--- config.mk ---
export PLATFORM = asap7
export DESIGN_NAME = rgb_sotp
export DESIGN_NICKNAME = d
export VERILOG_FILES = /design/src/rtl/rgb_sotp_pkg.sv /design/src/rtl/rgb_sotp_rgbw_convert.sv /design/src/rtl/rgb_sotp.sv
export SDC_FILE = /design/constraint.sdc
export NUM_CORES = 1
export LEC_CHECK = 0
export ABC_AREA = 1
export BUFFER_PORTS_ARGS = -buffer_cell BUFx2_ASAP7_75t_R
export CAP_MARGIN = 10
export CORE_MARGIN = 1
export CORE_UTILIZATION = 54
export CORNER = BC
export CTS_CLUSTER_DIAMETER = 50
export DETAILED_ROUTE_END_ITERATION = 10
export PLACE_DENSITY = 0.86
export SLEW_MARGIN = 30
export SYNTH_ARGS = -nofsm -noshare
export SYNTH_HDL_FRONTEND = slang
export SYNTH_SLANG_ARGS = --single-unit
--- constraint.sdc ---
# times in ps, capacitances in fF
create_clock -name clk -period 1230 [get_ports clk]
set_input_delay 246 -clock clk [delete_from_list [all_inputs] [get_ports clk]]
set_output_delay 246 -clock clk [all_outputs]
set_load 2 [all_outputs]
--- src/rtl/rgb_sotp_pkg.sv ---
// Shared types, field positions and default timing for the SK6812RGBW serial
// output stage.
package rgb_sotp_pkg;

    // Controller states
    typedef enum logic [2:0] {
        ST_IDLE    = 3'd0,
        ST_FETCH   = 3'd1,
        ST_LOAD    = 3'd2,
        ST_BIT_HI  = 3'd3,
        ST_BIT_LO  = 3'd4,
        ST_STR_RST = 3'd5
    } state_t;

    // Control bits of a command word
    localparam int unsigned CTRL_LED_BIT     = 31;
    localparam int unsigned CTRL_STR_RST_BIT = 30;

    // Colour field slices of a command word
    localparam int unsigned RED_MSB = 23;
    localparam int unsigned RED_LSB = 16;
    localparam int unsigned GRN_MSB = 15;
    localparam int unsigned GRN_LSB = 8;
    localparam int unsigned BLU_MSB = 7;
    localparam int unsigned BLU_LSB = 0;

    // Default SK6812 timing in clocks at 96 MHz
    localparam int unsigned DEF_T0H         = 29;
    localparam int unsigned DEF_T0L         = 86;
    localparam int unsigned DEF_T1H         = 58;
    localparam int unsigned DEF_T1L         = 58;
    localparam int unsigned DEF_STR_RST     = 7680;
    localparam int unsigned DEF_COUNTER_MAX = 7800;

    // Smallest of three unsigned bytes; this is the white component
    function automatic logic [7:0] min3_u8(
        input logic [7:0] a,
        input logic [7:0] b,
        input logic [7:0] c
    );
        logic [7:0] m;
        m = a;
        if (b < m) begin
            m = b;
        end else begin
            m = m;
        end
        if (c < m) begin
            m = c;
        end else begin
            m = m;
        end
        return m;
    endfunction

endpackage

--- src/rtl/rgb_sotp_rgbw_convert.sv ---
// RGB to RGBW conversion: the common part of the three channels moves to the
// white LED, and the frame is laid out in wire order {G', R', B', W}.
module rgbw_convert
    import rgb_sotp_pkg::*;
(
    input  logic [23:0] i_rgb,
    output logic [31:0] o_frame
);

    logic [7:0] w_red;
    logic [7:0] w_grn;
    logic [7:0] w_blu;
    logic [7:0] w_wht;

    // Subtract the white level from each channel; w_wht <= every channel, so no wrap
    always_comb begin
        w_red   = i_rgb[RED_MSB:RED_LSB];
        w_grn   = i_rgb[GRN_MSB:GRN_LSB];
        w_blu   = i_rgb[BLU_MSB:BLU_LSB];
        w_wht   = min3_u8(w_red, w_grn, w_blu);
        o_frame = {w_grn - w_wht, w_red - w_wht, w_blu - w_wht, w_wht};
    end

endmodule

--- src/rtl/rgb_sotp.sv ---
// SK6812RGBW single-wire NRZ encoder: pops command words from a standard FIFO,
// converts RGB to RGBW and shifts 32 bits MSB first with exact pulse timing,
// optionally followed by a string reset/latch low period.
module rgb_sotp
    import rgb_sotp_pkg::*;
#(
    parameter int unsigned RGBW_T0H     = DEF_T0H,
    parameter int unsigned RGBW_T0L     = DEF_T0L,
    parameter int unsigned RGBW_T1H     = DEF_T1H,
    parameter int unsigned RGBW_T1L     = DEF_T1L,
    parameter int unsigned RGBW_STR_RST = DEF_STR_RST,
    parameter int unsigned COUNTER_MAX  = DEF_COUNTER_MAX
) (
    input  logic        clk,
    input  logic        rst,
    input  logic        in_rd_fifo_empty,
    input  logic [31:0] in_rd_fifo_data,
    output logic        out_rd_fifo_en,
    output logic        out_sig
);

    localparam int unsigned CNT_W = $clog2(COUNTER_MAX + 1);

    // Counters run 0..N-1, so each phase ends on its "last" value
    localparam logic [CNT_W-1:0] T0H_LAST = CNT_W'(RGBW_T0H - 1);
    localparam logic [CNT_W-1:0] T0L_LAST = CNT_W'(RGBW_T0L - 1);
    localparam logic [CNT_W-1:0] T1H_LAST = CNT_W'(RGBW_T1H - 1);
    localparam logic [CNT_W-1:0] T1L_LAST = CNT_W'(RGBW_T1L - 1);
    localparam logic [CNT_W-1:0] STR_LAST = CNT_W'(RGBW_STR_RST - 1);
    localparam logic [CNT_W-1:0] CNT_ONE  = CNT_W'(1);

    state_t           r_state;
    logic [CNT_W-1:0] r_cnt;
    logic [4:0]       r_idx;
    logic             r_sig;
    logic [31:0]      r_word;
    logic [31:0]      r_frame;
    logic             r_armed;

    state_t           w_state_nxt;
    logic [CNT_W-1:0] w_cnt_nxt;
    logic [4:0]       w_idx_nxt;
    logic             w_sig_nxt;
    logic [31:0]      w_word_nxt;
    logic [31:0]      w_frame_nxt;
    logic             w_rd_en;
    logic [31:0]      w_frame;
    logic             w_bit;
    logic [CNT_W-1:0] w_hi_last;
    logic [CNT_W-1:0] w_lo_last;

    rgbw_convert u_convert (
        .i_rgb   (r_word[23:0]),
        .o_frame (w_frame)
    );

    // The read strobe has to be combinational so that the FIFO sees it in the
    // same IDLE cycle the empty flag is seen low; r_armed keeps it quiet while
    // and just after reset.
    assign out_rd_fifo_en = w_rd_en;
    assign out_sig        = r_sig;

    // Next-state, counter, bit index and line-level decode
    always_comb begin
        w_state_nxt = r_state;
        w_cnt_nxt   = r_cnt;
        w_idx_nxt   = r_idx;
        w_sig_nxt   = r_sig;
        w_word_nxt  = r_word;
        w_frame_nxt = r_frame;
        w_rd_en     = 1'b0;
        w_bit       = r_frame[r_idx];
        if (w_bit) begin
            w_hi_last = T1H_LAST;
            w_lo_last = T1L_LAST;
        end else begin
            w_hi_last = T0H_LAST;
            w_lo_last = T0L_LAST;
        end

        case (r_state)
            ST_IDLE: begin
                w_sig_nxt = 1'b0;
                w_cnt_nxt = '0;
                if (r_armed && !in_rd_fifo_empty) begin
                    w_rd_en     = 1'b1;
                    w_state_nxt = ST_FETCH;
                end else begin
                    w_state_nxt = ST_IDLE;
                end
            end
            ST_FETCH: begin
                // Non-FWFT FIFO: data is valid the cycle after the strobe
                w_word_nxt  = in_rd_fifo_data;
                w_state_nxt = ST_LOAD;
            end
            ST_LOAD: begin
                w_frame_nxt = w_frame;
                w_cnt_nxt   = '0;
                if (r_word[CTRL_LED_BIT]) begin
                    w_idx_nxt   = 5'd31;
                    w_sig_nxt   = 1'b1;
                    w_state_nxt = ST_BIT_HI;
                end else if (r_word[CTRL_STR_RST_BIT]) begin
                    w_sig_nxt   = 1'b0;
                    w_state_nxt = ST_STR_RST;
                end else begin
                    w_sig_nxt   = 1'b0;
                    w_state_nxt = ST_IDLE;
                end
            end
            ST_BIT_HI: begin
                if (r_cnt == w_hi_last) begin
                    w_cnt_nxt   = '0;
                    w_sig_nxt   = 1'b0;
                    w_state_nxt = ST_BIT_LO;
                end else begin
                    w_cnt_nxt   = r_cnt + CNT_ONE;
                end
            end
            ST_BIT_LO: begin
                if (r_cnt == w_lo_last) begin
                    w_cnt_nxt = '0;
                    if (r_idx != 5'd0) begin
                        w_idx_nxt   = r_idx - 5'd1;
                        w_sig_nxt   = 1'b1;
                        w_state_nxt = ST_BIT_HI;
                    end else if (r_word[CTRL_STR_RST_BIT]) begin
                        w_sig_nxt   = 1'b0;
                        w_state_nxt = ST_STR_RST;
                    end else begin
                        w_sig_nxt   = 1'b0;
                        w_state_nxt = ST_IDLE;
                    end
                end else begin
                    w_cnt_nxt = r_cnt + CNT_ONE;
                end
            end
            ST_STR_RST: begin
                w_sig_nxt = 1'b0;
                if (r_cnt == STR_LAST) begin
                    w_cnt_nxt   = '0;
                    w_state_nxt = ST_IDLE;
                end else begin
                    w_cnt_nxt   = r_cnt + CNT_ONE;
                end
            end
            default: begin
                w_sig_nxt   = 1'b0;
                w_cnt_nxt   = '0;
                w_idx_nxt   = 5'd0;
                w_state_nxt = ST_IDLE;
            end
        endcase
    end

    // State, timing and data registers; out_sig comes straight from r_sig
    always_ff @(posedge clk or negedge rst) begin
        if (!rst) begin
            r_state <= ST_IDLE;
            r_cnt   <= '0;
            r_idx   <= 5'd0;
            r_sig   <= 1'b0;
            r_word  <= 32'h0000_0000;
            r_frame <= 32'h0000_0000;
            r_armed <= 1'b0;
        end else begin
            r_state <= w_state_nxt;
            r_cnt   <= w_cnt_nxt;
            r_idx   <= w_idx_nxt;
            r_sig   <= w_sig_nxt;
            r_word  <= w_word_nxt;
            r_frame <= w_frame_nxt;
            r_armed <= 1'b1;
        end
    end

endmodule

==> flow_summary.json, run 1 <==
{
  "status": "finished, final reports clean",
  "grt_pass1_wl_mm": 2.67,
  "yosysUniqueCellTypes": 41,
  "cp_num_buf_inv": 5,
  "slew_headroom_pct": 46.2,
  "critPathMaxFanout": 17,
  "hold_buffers": 0,
  "synth-main-ff-cell": "DFFASRHQNx1",
  "cp_common_cell": "OAI21x1",
  "die_width_um": 15.2,
  "syn_to_final_growth_pct": 7.37,
  "fillers": 872,
  "die_height_um": 15.2,
  "critPathKind": "reg -> reg",
  "layout-drive-gt1-share_pct": 15.1,
  "max_slew.worst_pin.slew_ps": 172,
  "tns_ps": 0,
  "holdPathEnd": "r_frame[7]$_DFFE_PN0P_",
  "dr.pass1.iters": 3,
  "cp.arrival_ps": 679,
  "worstPathRequired_ps": 1263,
  "r2r_end": "r_frame[30]$_DFFE_PN0P_",
  "detail_route.iter0.violations": 160,
  "num_rows": 48,
  "root_buffer": "BUFx4",
  "nets": 864,
  "yosysMostFrequentCell": "AO21x1",
  "hold_viol_final": 0,
  "route.m3.wl_um": 868,
  "fmax_mhz": 1550,
  "dp_hpwl_mm": 1.24,
  "synthCells": 745,
  "drt-m2-wl_um": 571,
  "diodes": 0,
  "core_um2": 171,
  "ys_seq_area_share_pct": 32.5,
  "period_share_pct": 52.6,
  "rr_startpoint": "r_word[14]$_DFFE_PN0P_",
  "synth_common_cells": "AO21x1 (102), NOR2x1 (100), INVx1 (87)",
  "htree_levels": 3,
  "yosys-top-cells-area": "DFFASRHQNx1 (32%), AO21x1 (9.4%), NOR2x1 (9.3%)",
  "grt_pass1_vias": 5774,
  "syn_avg_cell_area_um2": 0.127,
  "drc": 0,
  "crit_path_end_kind": "flip-flop",
  "vias": 6232,
  "maxCapViolCount": 0,
  "multi_input_comb_area_um2": 56.0,
  "reg2regPathDepth": 24,
  "ff_latch_area_um2": 30.7,
  "slowest_delay_ps": 75,
  "place_congestion": 0.565,
  "dieArea_um2": 232,
  "rsz0062_at_grt": "false",
  "yosys.area.top_type": "DFFASRHQNx1",
  "finalWorstPathRequiredPeriod_ps": 646,
  "slowest_stage": "DFFASRHQNx1",
  "overflow": 0,
  "hold_depth": 1,
  "finClkSkew_ps": 4.38,
  "post_cts.repair.setup_buffers": 0,
  "reg2reg_slack_ps": 584,
  "async_flop_share_pct": 100,
  "via_per_inst": 6.73,
  "min_from": "r_frame[7]$_DFFE_PN0P_",
  "routedWlPerCell_um": 1.71,
  "port_buffers": 30,
  "cts.clk_slew.worst_paths_ps": 19,
  "grt_max_degree": 55,
  "cp_cell_sequence": "XNOR2x2 -> NAND2x2 -> OAI21x1 -> INVx4 -> NAND2x2 -> NOR2x1 -> AO21x1 -> NAND2x1 -> FAx1 -> INVx1 -> AOI21x1 -> OAI21x1 -> AOI21x1 -> BUFx6f -> NOR2x1 -> NOR2x1 -> INVx1 -> FAx1 -> INVx1 -> AOI21x1 -> OAI21x1 -> OAI21x1 -> XNOR2x1 -> OAI21x1",
  "clk_latency_ps": 50,
  "crit_cells": 24,
  "cts_tree": "done",
  "m4_length_um": 112,
  "path_delay_family": "compound AO/OA/AOI/OAI gates",
  "clock_sinks": 81,
  "ioPinCount": 37,
  "synth_seq_cells": 81,
  "ctsResizeCount": 0,
  "setup_viol": 0,
  "hold_class": "reg -> reg",
  "numCtsBuffers": 9,
  "initial_core_util_pct": 55.4,
  "yosys_warnings": 1,
  "synth_top_area_share_pct": 32.5,
  "drv_slew": 0,
  "synth_area_um2": 94.6,
  "grt_usage_pct": 8.83,
  "routed_wl_mm": 1.58,
  "clock_path_buffers": 2,
  "start_kind": "flip-flop",
  "ant_nets": 0
}
==> cell usage in the layout (no fill, tap or decap), types with 4 or more instances in the layout <==
| cell type | netlist | routed |
|---|---|---|
| OA21x2 | 10 | 10 |
| BUFx4 | 0 | 9 |
| NAND2x1 | 63 | 63 |
| BUFx2 | 30 | 31 |
| TIEHIx1 | 1 | 82 |
| DFFASRHQNx1 | 81 | 81 |
| XNOR2x2 | 13 | 13 |
| AOI21x1 | 60 | 60 |
| OAI21x1 | 62 | 62 |
| AND2x2 | 11 | 11 |
| MAJx2 | 4 | 4 |
| NOR2x1 | 100 | 100 |
| INVx1 | 87 | 87 |
| OR2x2 | 5 | 5 |
| XOR2x2 | 20 | 20 |
| OAI22x1 | 17 | 17 |
| NAND2x2 | 5 | 5 |
| AO21x1 | 102 | 102 |
| AND3x1 | 20 | 20 |
| NAND3x1 | 6 | 6 |
| NOR3x1 | 6 | 6 |
==> metal layers <==
metal	track usage (%)	share of wire, %	vias to the layer above
M4	1.87	7.1	24
M1	-	-	2507
M3	19.2	55	270
M7	0	0	-
M5	2.22	1.9	0
M2	19.4	36	3431
M6	0	0	0
==> state kept, by name, summed over array words and instances (netlist names) <==
signal,count
r_frame,32
r_cnt,13
r_armed,1
r_word,26
r_idx,5
r_state,3
out_sig,1
==> cell type report <==
| class | count | share of cell area (%) |
|---|---|---|
| multi-input cells | 527 | 55.2 |
| repair buffers | 34 | 2.56 |
| tie cells | 82 | 3.53 |
| clock buffers | 12 | 1.44 |
| flip-flops and latches | 81 | 30.2 |
| well taps | 96 | 2.76 |
| clock inverters | 3 | 0.273 |
| inverters | 91 | 4.02 |
==> logic make-up after synthesis <==
| family | share of synthesized area (%) |
|---|---|
| AOI/OAI and AO/OA | 29.5 |
| xor gates and xnor gates | 6.15 |
| adders and majority gates | 1.20 |
| buffers and inverters | 8.23 |
| DFF | 32.5 |
| other | 0.0463 |
| and+or+nand+nor | 22.3 |
==> worst reg2reg max path, stage by stage, from the launching register on <==
cell         delay, ps
DFFASRHQNx1         75
XNOR2x2             33
NAND2x2             10
OAI21x1             68
INVx4               49
NAND2x2             33
NOR2x1              12
AO21x1              25
NAND2x1             15
FAx1                27
INVx1               19
AOI21x1             12
OAI21x1             20
AOI21x1             33
BUFx6f              27
NOR2x1              21
NOR2x1              18
INVx1               25
FAx1                29
INVx1               14
AOI21x1             12
OAI21x1             16
OAI21x1             12
XNOR2x1             18
OAI21x1              9
==> through the flow <==
stage | cell area (um^2) | setup WS, ps | hold WS, ps | utilization (%) | std cells
detailed placement | 99.6 | 580 | 39.3 | 58.4 | 910
global placement | 99.6 | 588 | 38.9 | 58.4 | 910
global route | 102 | 558 | 40.1 | 59.5 | 926
CTS | 101 | 576 | 39.4 | 59.4 | 925
finish | 102 | 584 | 39.3 | 59.5 | 926
floorplan | 98.1 | 693 | 37.1 | - | 826
==> worst max path at each step <==
stage / from / endpoint
floorplan: in_rd_fifo_empty / out_rd_fifo_en
global placement: r_word[14]$_DFFE_PN0P_ / r_frame[30]$_DFFE_PN0P_
detailed placement: r_word[14]$_DFFE_PN0P_ / r_frame[30]$_DFFE_PN0P_
CTS: r_word[14]$_DFFE_PN0P_ / r_frame[30]$_DFFE_PN0P_
global route: r_word[14]$_DFFE_PN0P_ / r_frame[30]$_DFFE_PN0P_
finish: r_word[14]$_DFFE_PN0P_ / r_frame[30]$_DFFE_PN0P_
Power of run 1 is left out: the tool's default activity adds up to more than one toggle a clock period on the data nets, which glitch-free logic cannot reach.
==> run 2: changes to the inputs <==
clock period = 650 ps   (was 1230 ps; I/O delays follow)
==> run 2 against run 1 <==
Effect of this change:
- die area stayed put
- utilization is 0.17 points higher
- via count is 2.6% higher
- global-route usage is 0.092 points higher
- wire length is 0.44% higher
- critical path type unchanged
- critical endpoint is now r_frame[28]$_DFFE_PN0P_
- highest routed layer unchanged
==> flow_summary.json, run 2 (same netlist as run 1, synthesis figures left out) <==
{
  "routed_wl_mm": 1.59,
  "finalWorstPathRequiredPeriod_ps": 557,
  "clock_path_buffers": 2,
  "max_slew.worst_pin.slew_ps": 189,
  "initial_core_util_pct": 55.4,
  "detail_route.iter0.violations": 137,
  "slowest_stage": "DFFASRHQNx1",
  "setup_viol": 0,
  "htree_levels": 3,
  "grt_pass1_vias": 5980,
  "maxCapViolCount": 0,
  "cp_cell_sequence": "INVx1 -> NOR2x1 -> AOI21x1 -> OAI21x1 -> NAND2x2 -> NAND2x2 -> AO21x1 -> NAND2x1 -> FAx1 -> INVx1 -> AOI21x1 -> OAI21x1 -> AOI21x1 -> NOR2x1 -> NOR2x1 -> INVx1 -> FAx1 -> INVx1 -> AOI21x1 -> OAI21x1 -> XOR2x2 -> AO21x1",
  "cp_num_buf_inv": 4,
  "drv_slew": 0,
  "dr.pass1.iters": 4,
  "dp_hpwl_mm": 1.24,
  "slew_headroom_pct": 41.1,
  "die_height_um": 15.2,
  "overflow": 0,
  "layout-drive-gt1-share_pct": 15.4,
  "via_per_inst": 6.88,
  "fmax_mhz": 1800,
  "post_cts.repair.setup_buffers": 0,
  "port_buffers": 30,
  "route.m3.wl_um": 860,
  "top_layer": "M5",
  "dieArea_um2": 232,
  "status": "finished, final reports clean",
  "clock_sinks": 81,
  "cts_tree": "done",
  "largest_registers": "r_frame x32, r_word x26, r_cnt x13",
  "cts.clk_slew.worst_paths_ps": 21,
  "drt-m2-wl_um": 569,
  "nets": 866,
  "critPathMaxFanout": 17,
  "period_share_pct": 85.7,
  "num_rows": 48,
  "routedWlPerCell_um": 1.71,
  "core_um2": 171,
  "diodes": 0,
  "dp.cells": 913,
  "m4_length_um": 127,
  "final_common_cell": "AO21x1",
  "critPathKind": "reg -> reg",
  "numCtsBuffers": 9,
  "fin_cells": 929,
  "ctsResizeCount": 0,
  "worstPathRequired_ps": 686,
  "finClkSkew_ps": 4.16,
  "drc": 0,
  "largest_reg_flops": 32,
  "grt_pass1_wl_mm": 2.72,
  "place_congestion": 0.562,
  "grt_usage_pct": 8.92,
  "crit_path_end_kind": "flip-flop",
  "layout_common_cells": "AO21x1 (102), NOR2x1 (100), INVx1 (87)",
  "tns_ps": 0,
  "regMostFlops": "r_frame",
  "hold_class": "reg -> reg",
  "grt_max_degree": 65,
  "root_buffer": "BUFx4",
  "rsz0062_at_grt": "false",
  "start_kind": "flip-flop",
  "ioPinCount": 37,
  "hold_buffers": 0,
  "slowest_delay_ps": 80,
  "die_width_um": 15.2,
  "ant_nets": 0,
  "hold_viol_final": 0,
  "reg2reg_slack_ps": 93,
  "cp.arrival_ps": 593,
  "syn_to_final_growth_pct": 7.68,
  "clk_latency_ps": 50,
  "path_delay_family": "compound AO/OA/AOI/OAI gates",
  "vias": 6393
}
## run 2: changes by cell type in the layout (fill, tap and decap cells not counted), sizes merged
cell	previous run	this run
INV	94	96
CKINVDC	0	1
## run 2: path summary, 6_finish.rpt
kind / startpoint / end / cells after the start
hold / removal: r_frame[9]$_DFFE_PN0P_ / r_frame[9]$_DFFE_PN0P_ / 1
max in group asynchronous: rst / r_word[22]$_DFFE_PN0P_ / 2
setup reg to reg: r_word[19]$_DFFE_PN0P_ / r_frame[28]$_DFFE_PN0P_ / 22
hold reg to reg: r_frame[9]$_DFFE_PN0P_ / r_frame[9]$_DFFE_PN0P_ / 1
setup / recovery: r_word[19]$_DFFE_PN0P_ / r_frame[28]$_DFFE_PN0P_ / 22
min in group asynchronous: rst / r_cnt[11]$_DFFE_PN0N_ / 1
## run 2: stage by stage
stage               worst slack [ps]  hold WS, ps  utilization (%)  instance area (um^2)
finish                          93.0         39.3             59.6                   102
global route                    71.0         40.1             59.6                   102
CTS                             94.8         39.4             59.6                   102
detailed placement              99.6         39.2             58.5                  99.9
global placement                 105         38.8             58.5                  99.9
floorplan                        160         37.1                -                  98.1
## run 2: worst reg2reg max path: cells and delay by family, from the launching register on
kind | cells | stage delay, ps
AOI/OAI and AO/OA | 9 | 153
xor gates and xnor gates | 1 | 27
adders and majority gates | 2 | 54
buffers and inverters | 4 | 91
DFF | 1 | 80
and+or+nand+nor | 6 | 139
## run 2: final cells by class
| cell class | instances | area (um^2) |
|---|---|---|
| Clock inverter | 6 | 0.816 |
| Clock buffer | 10 | 1.09 |
| Tie cell | 82 | 3.59 |
| Tap cell | 96 | 2.80 |
| Timing Repair Buffer | 36 | 2.71 |
| Fill cell | 890 | 68.9 |
| Inverter | 91 | 4.08 |
| Sequential cell | 81 | 30.7 |
| Multi-Input combinational cell | 527 | 56.0 |
## run 2: layer usage
metal,track usage [%],up-vias
M1,-,2515
M2,19.8,3545
M3,19.2,300
M4,2.10,33
M5,2.06,0
M6,0,0
M7,0,-
Power of run 2 is left out for the same reason.
==> run 3: changes to the inputs <==
ABC_AREA = 0   (was 1)
==> run 3 against run 2 <==
Effect of this change:
- largest cell class unchanged
- maximum frequency is 1.4% lower
- global-route usage grew 0.50 points
- wire length increased by 2.5%
- critical endpoint is now r_frame[30]$_DFFE_PN0P_
==> flow_summary.json, run 3 <==
{
  "yosys_warnings": 1,
  "synth_seq_cells": 81,
  "slowest_stage": "DFFASRHQNx1",
  "port_buffers": 30,
  "hold_buffers": 0,
  "synthCells": 641,
  "finalWorstSetupSlack_ps": 85.1,
  "cp.arrival_ps": 599,
  "ioPinCount": 37,
  "cp_num_buf_inv": 2,
  "die_height_um": 14.7,
  "hold_depth": 1,
  "drv_slew": 0,
  "hold_class": "reg -> reg",
  "cp_cell_sequence": "INVx1 -> AOI22x1 -> AND4x2 -> AOI211x1 -> AND2x2 -> AO21x1 -> FAx1 -> INVx1 -> MAJx2 -> MAJx2 -> AOI211x1 -> NOR2x1 -> OR2x2 -> FAx1 -> AO31x2 -> AOI221x1 -> OR4x1 -> XNOR2x1 -> OA21x2",
  "slew_headroom_pct": 37.5,
  "yosysUniqueCellTypes": 52,
  "largest_reg_flops": 32,
  "finClkSkew_ps": 3.58,
  "ys_seq_area_share_pct": 35.3,
  "dp_hpwl_mm": 1.22,
  "yosysMostFrequentCell": "DFFASRHQNx1",
  "drt-m2-wl_um": 586,
  "layout_common_cells": "TIEHIx1 (82), DFFASRHQNx1 (81), AO21x1 (79)",
  "largest_registers": "r_frame x32, r_word x26, r_cnt x13",
  "overflow": 0,
  "ff_latch_area_um2": 30.7,
  "synth_top_area_share_pct": 35.3,
  "r2r_end": "r_frame[30]$_DFFE_PN0P_",
  "status": "finished, final reports clean",
  "num_rows": 46,
  "synth-main-ff-cell": "DFFASRHQNx1",
  "path_delay_family": "compound AO/OA/AOI/OAI gates",
  "fmax_mhz": 1770,
  "worstPathRequired_ps": 684,
  "rr_startpoint": "r_word[12]$_DFFE_PN0P_",
  "ant_nets": 0,
  "initial_core_util_pct": 55.4,
  "synth_area_um2": 86.9,
  "clk_latency_ps": 48,
  "yosys.area.top_type": "DFFASRHQNx1",
  "clock_path_buffers": 2,
  "core_um2": 157,
  "maxCapViolCount": 0,
  "min_from": "r_frame[9]$_DFFE_PN0P_",
  "via_per_inst": 7.49,
  "fillers": 771,
  "finalWorstPathRequiredPeriod_ps": 565,
  "routed_wl_mm": 1.63,
  "period_share_pct": 86.9,
  "start_kind": "flip-flop",
  "hold_viol_final": 0,
  "setup_viol": 0,
  "detail_route.iter0.violations": 122,
  "yosys-top-cells-area": "DFFASRHQNx1 (35%), AO21x1 (8.0%), NAND2x1 (5.0%)",
  "holdPathEnd": "r_frame[9]$_DFFE_PN0P_",
  "syn_to_final_growth_pct": 8.51,
  "route.m3.wl_um": 855,
  "grt_pass1_wl_mm": 2.65,
  "synth_common_cells": "DFFASRHQNx1 (81), AO21x1 (79), INVx1 (52)",
  "post_cts.repair.setup_buffers": 0,
  "critPathKind": "reg -> reg",
  "place_congestion": 0.568,
  "final_common_cell": "TIEHIx1",
  "vias": 6165,
  "cts_tree": "done",
  "clock_sinks": 81,
  "htree_levels": 3,
  "pre_cts_ws_ps": 98.3,
  "multi_input_comb_area_um2": 50.2,
  "numCtsBuffers": 9,
  "die_width_um": 14.7,
  "reg2regPathDepth": 19,
  "rsz0062_at_grt": "false",
  "diodes": 0,
  "layout-drive-gt1-share_pct": 27.8,
  "critPathMaxFanout": 10,
  "async_flop_share_pct": 100,
  "tns_ps": 0,
  "dieArea_um2": 216,
  "drc": 0,
  "nets": 764,
  "grt_usage_pct": 9.41,
  "slowest_delay_ps": 73,
  "syn_avg_cell_area_um2": 0.136,
  "dr.pass1.iters": 4,
  "reg2reg_slack_ps": 85,
  "grt_pass1_vias": 5495,
  "root_buffer": "BUFx4",
  "regMostFlops": "r_frame",
  "grt_max_degree": 64,
  "crit_path_end_kind": "flip-flop",
  "routedWlPerCell_um": 1.98,
  "max_slew.worst_pin.slew_ps": 200,
  "cts.clk_slew.worst_paths_ps": 20,
  "ctsResizeCount": 0,
  "m4_length_um": 159
}
-- run 3: changes by cell type after synthesis, sizes merged, moves of 7 or more --
cell   before  now
OAI21      62   20
XOR2       22    1
OAI22      17    3
OR3         1   29
OR2         5   12
NAND2      68   54
AOI21      60   14
OA211       1   15
INV        91   54
AND2       11   28
OA21       10   39
XNOR2      14   27
NOR2      101   49
AO21      102   80
-- run 3: final cells by class --
type | count | share of cell area, %
multi-input combinational | 464 | 53.2
sequential | 81 | 32.6
tie | 82 | 3.80
tap | 92 | 2.84
timing repair buffer | 34 | 2.69
inverter | 54 | 2.54
clock buffer | 14 | 1.92
clock inverter | 2 | 0.417
-- run 3: metrics by stage --
| stage | cells | hold slack (ps) | area, um^2 | util (%) |
|---|---|---|---|---|
| after floorplan | 722 | 36.5 | 90.5 | - |
| after global placement | 807 | 38.0 | 92.1 | 58.7 |
| after detailed placement | 807 | 38.3 | 92.1 | 58.7 |
| after CTS | 823 | 38.4 | 94.3 | 60.1 |
| after global routing | 823 | 39.2 | 94.3 | 60.1 |
| final | 823 | 38.0 | 94.3 | 60.1 |
-- run 3: kinds of logic after synthesis --
kind of cell	Yosys count	synth area share [%]
other cells	1	0.0503
xor+xnor	28	5.22
simple gates	215	23.3
fa+ha+maj	12	2.06
buf+inv	95	6.88
compound gates	209	27.2
flops	81	35.3
-- run 3: worst reg2reg max path, delay by kind of cell (launching register included) --
| kind | cells | stage delay [ps] |
|---|---|---|
| buf+inv | 2 | 46 |
| flops | 1 | 73 |
| fa+ha+maj | 4 | 117 |
| xor+xnor | 1 | 12 |
| compound gates | 7 | 157 |
| simple gates | 5 | 147 |
-- run 3: worst max-delay path by stage --
| stage | cells after the start | slack [ps] | endpoint | from |
|---|---|---|---|---|
| finish | 19 | 85 | r_frame[30]$_DFFE_PN0P_ | r_word[12]$_DFFE_PN0P_ |
| global placement | 19 | 110 | r_frame[22]$_DFFE_PN0P_ | r_word[12]$_DFFE_PN0P_ |
| CTS | 19 | 92 | r_frame[30]$_DFFE_PN0P_ | r_word[12]$_DFFE_PN0P_ |
| global route | 19 | 72 | r_frame[30]$_DFFE_PN0P_ | r_word[12]$_DFFE_PN0P_ |
| detailed placement | 19 | 98 | r_frame[30]$_DFFE_PN0P_ | r_word[12]$_DFFE_PN0P_ |
| floorplan | 22 | 121 | r_frame[22]$_DFFE_PN0P_ | r_word[22]$_DFFE_PN0P_ |
-- run 3: layer usage --
| layer | GRT usage (%) | vias up | part of all wire, % |
|---|---|---|---|
| M7 | 0 | - | 0 |
| M6 | 0 | 0 | 0 |
| M5 | 1.57 | 0 | 1.7 |
| M4 | 2.10 | 30 | 9.8 |
| M3 | 19.8 | 375 | 52 |
| M2 | 22.1 | 3467 | 36 |
| M1 | - | 2293 | - |
Power of run 3 is left out for the same reason.
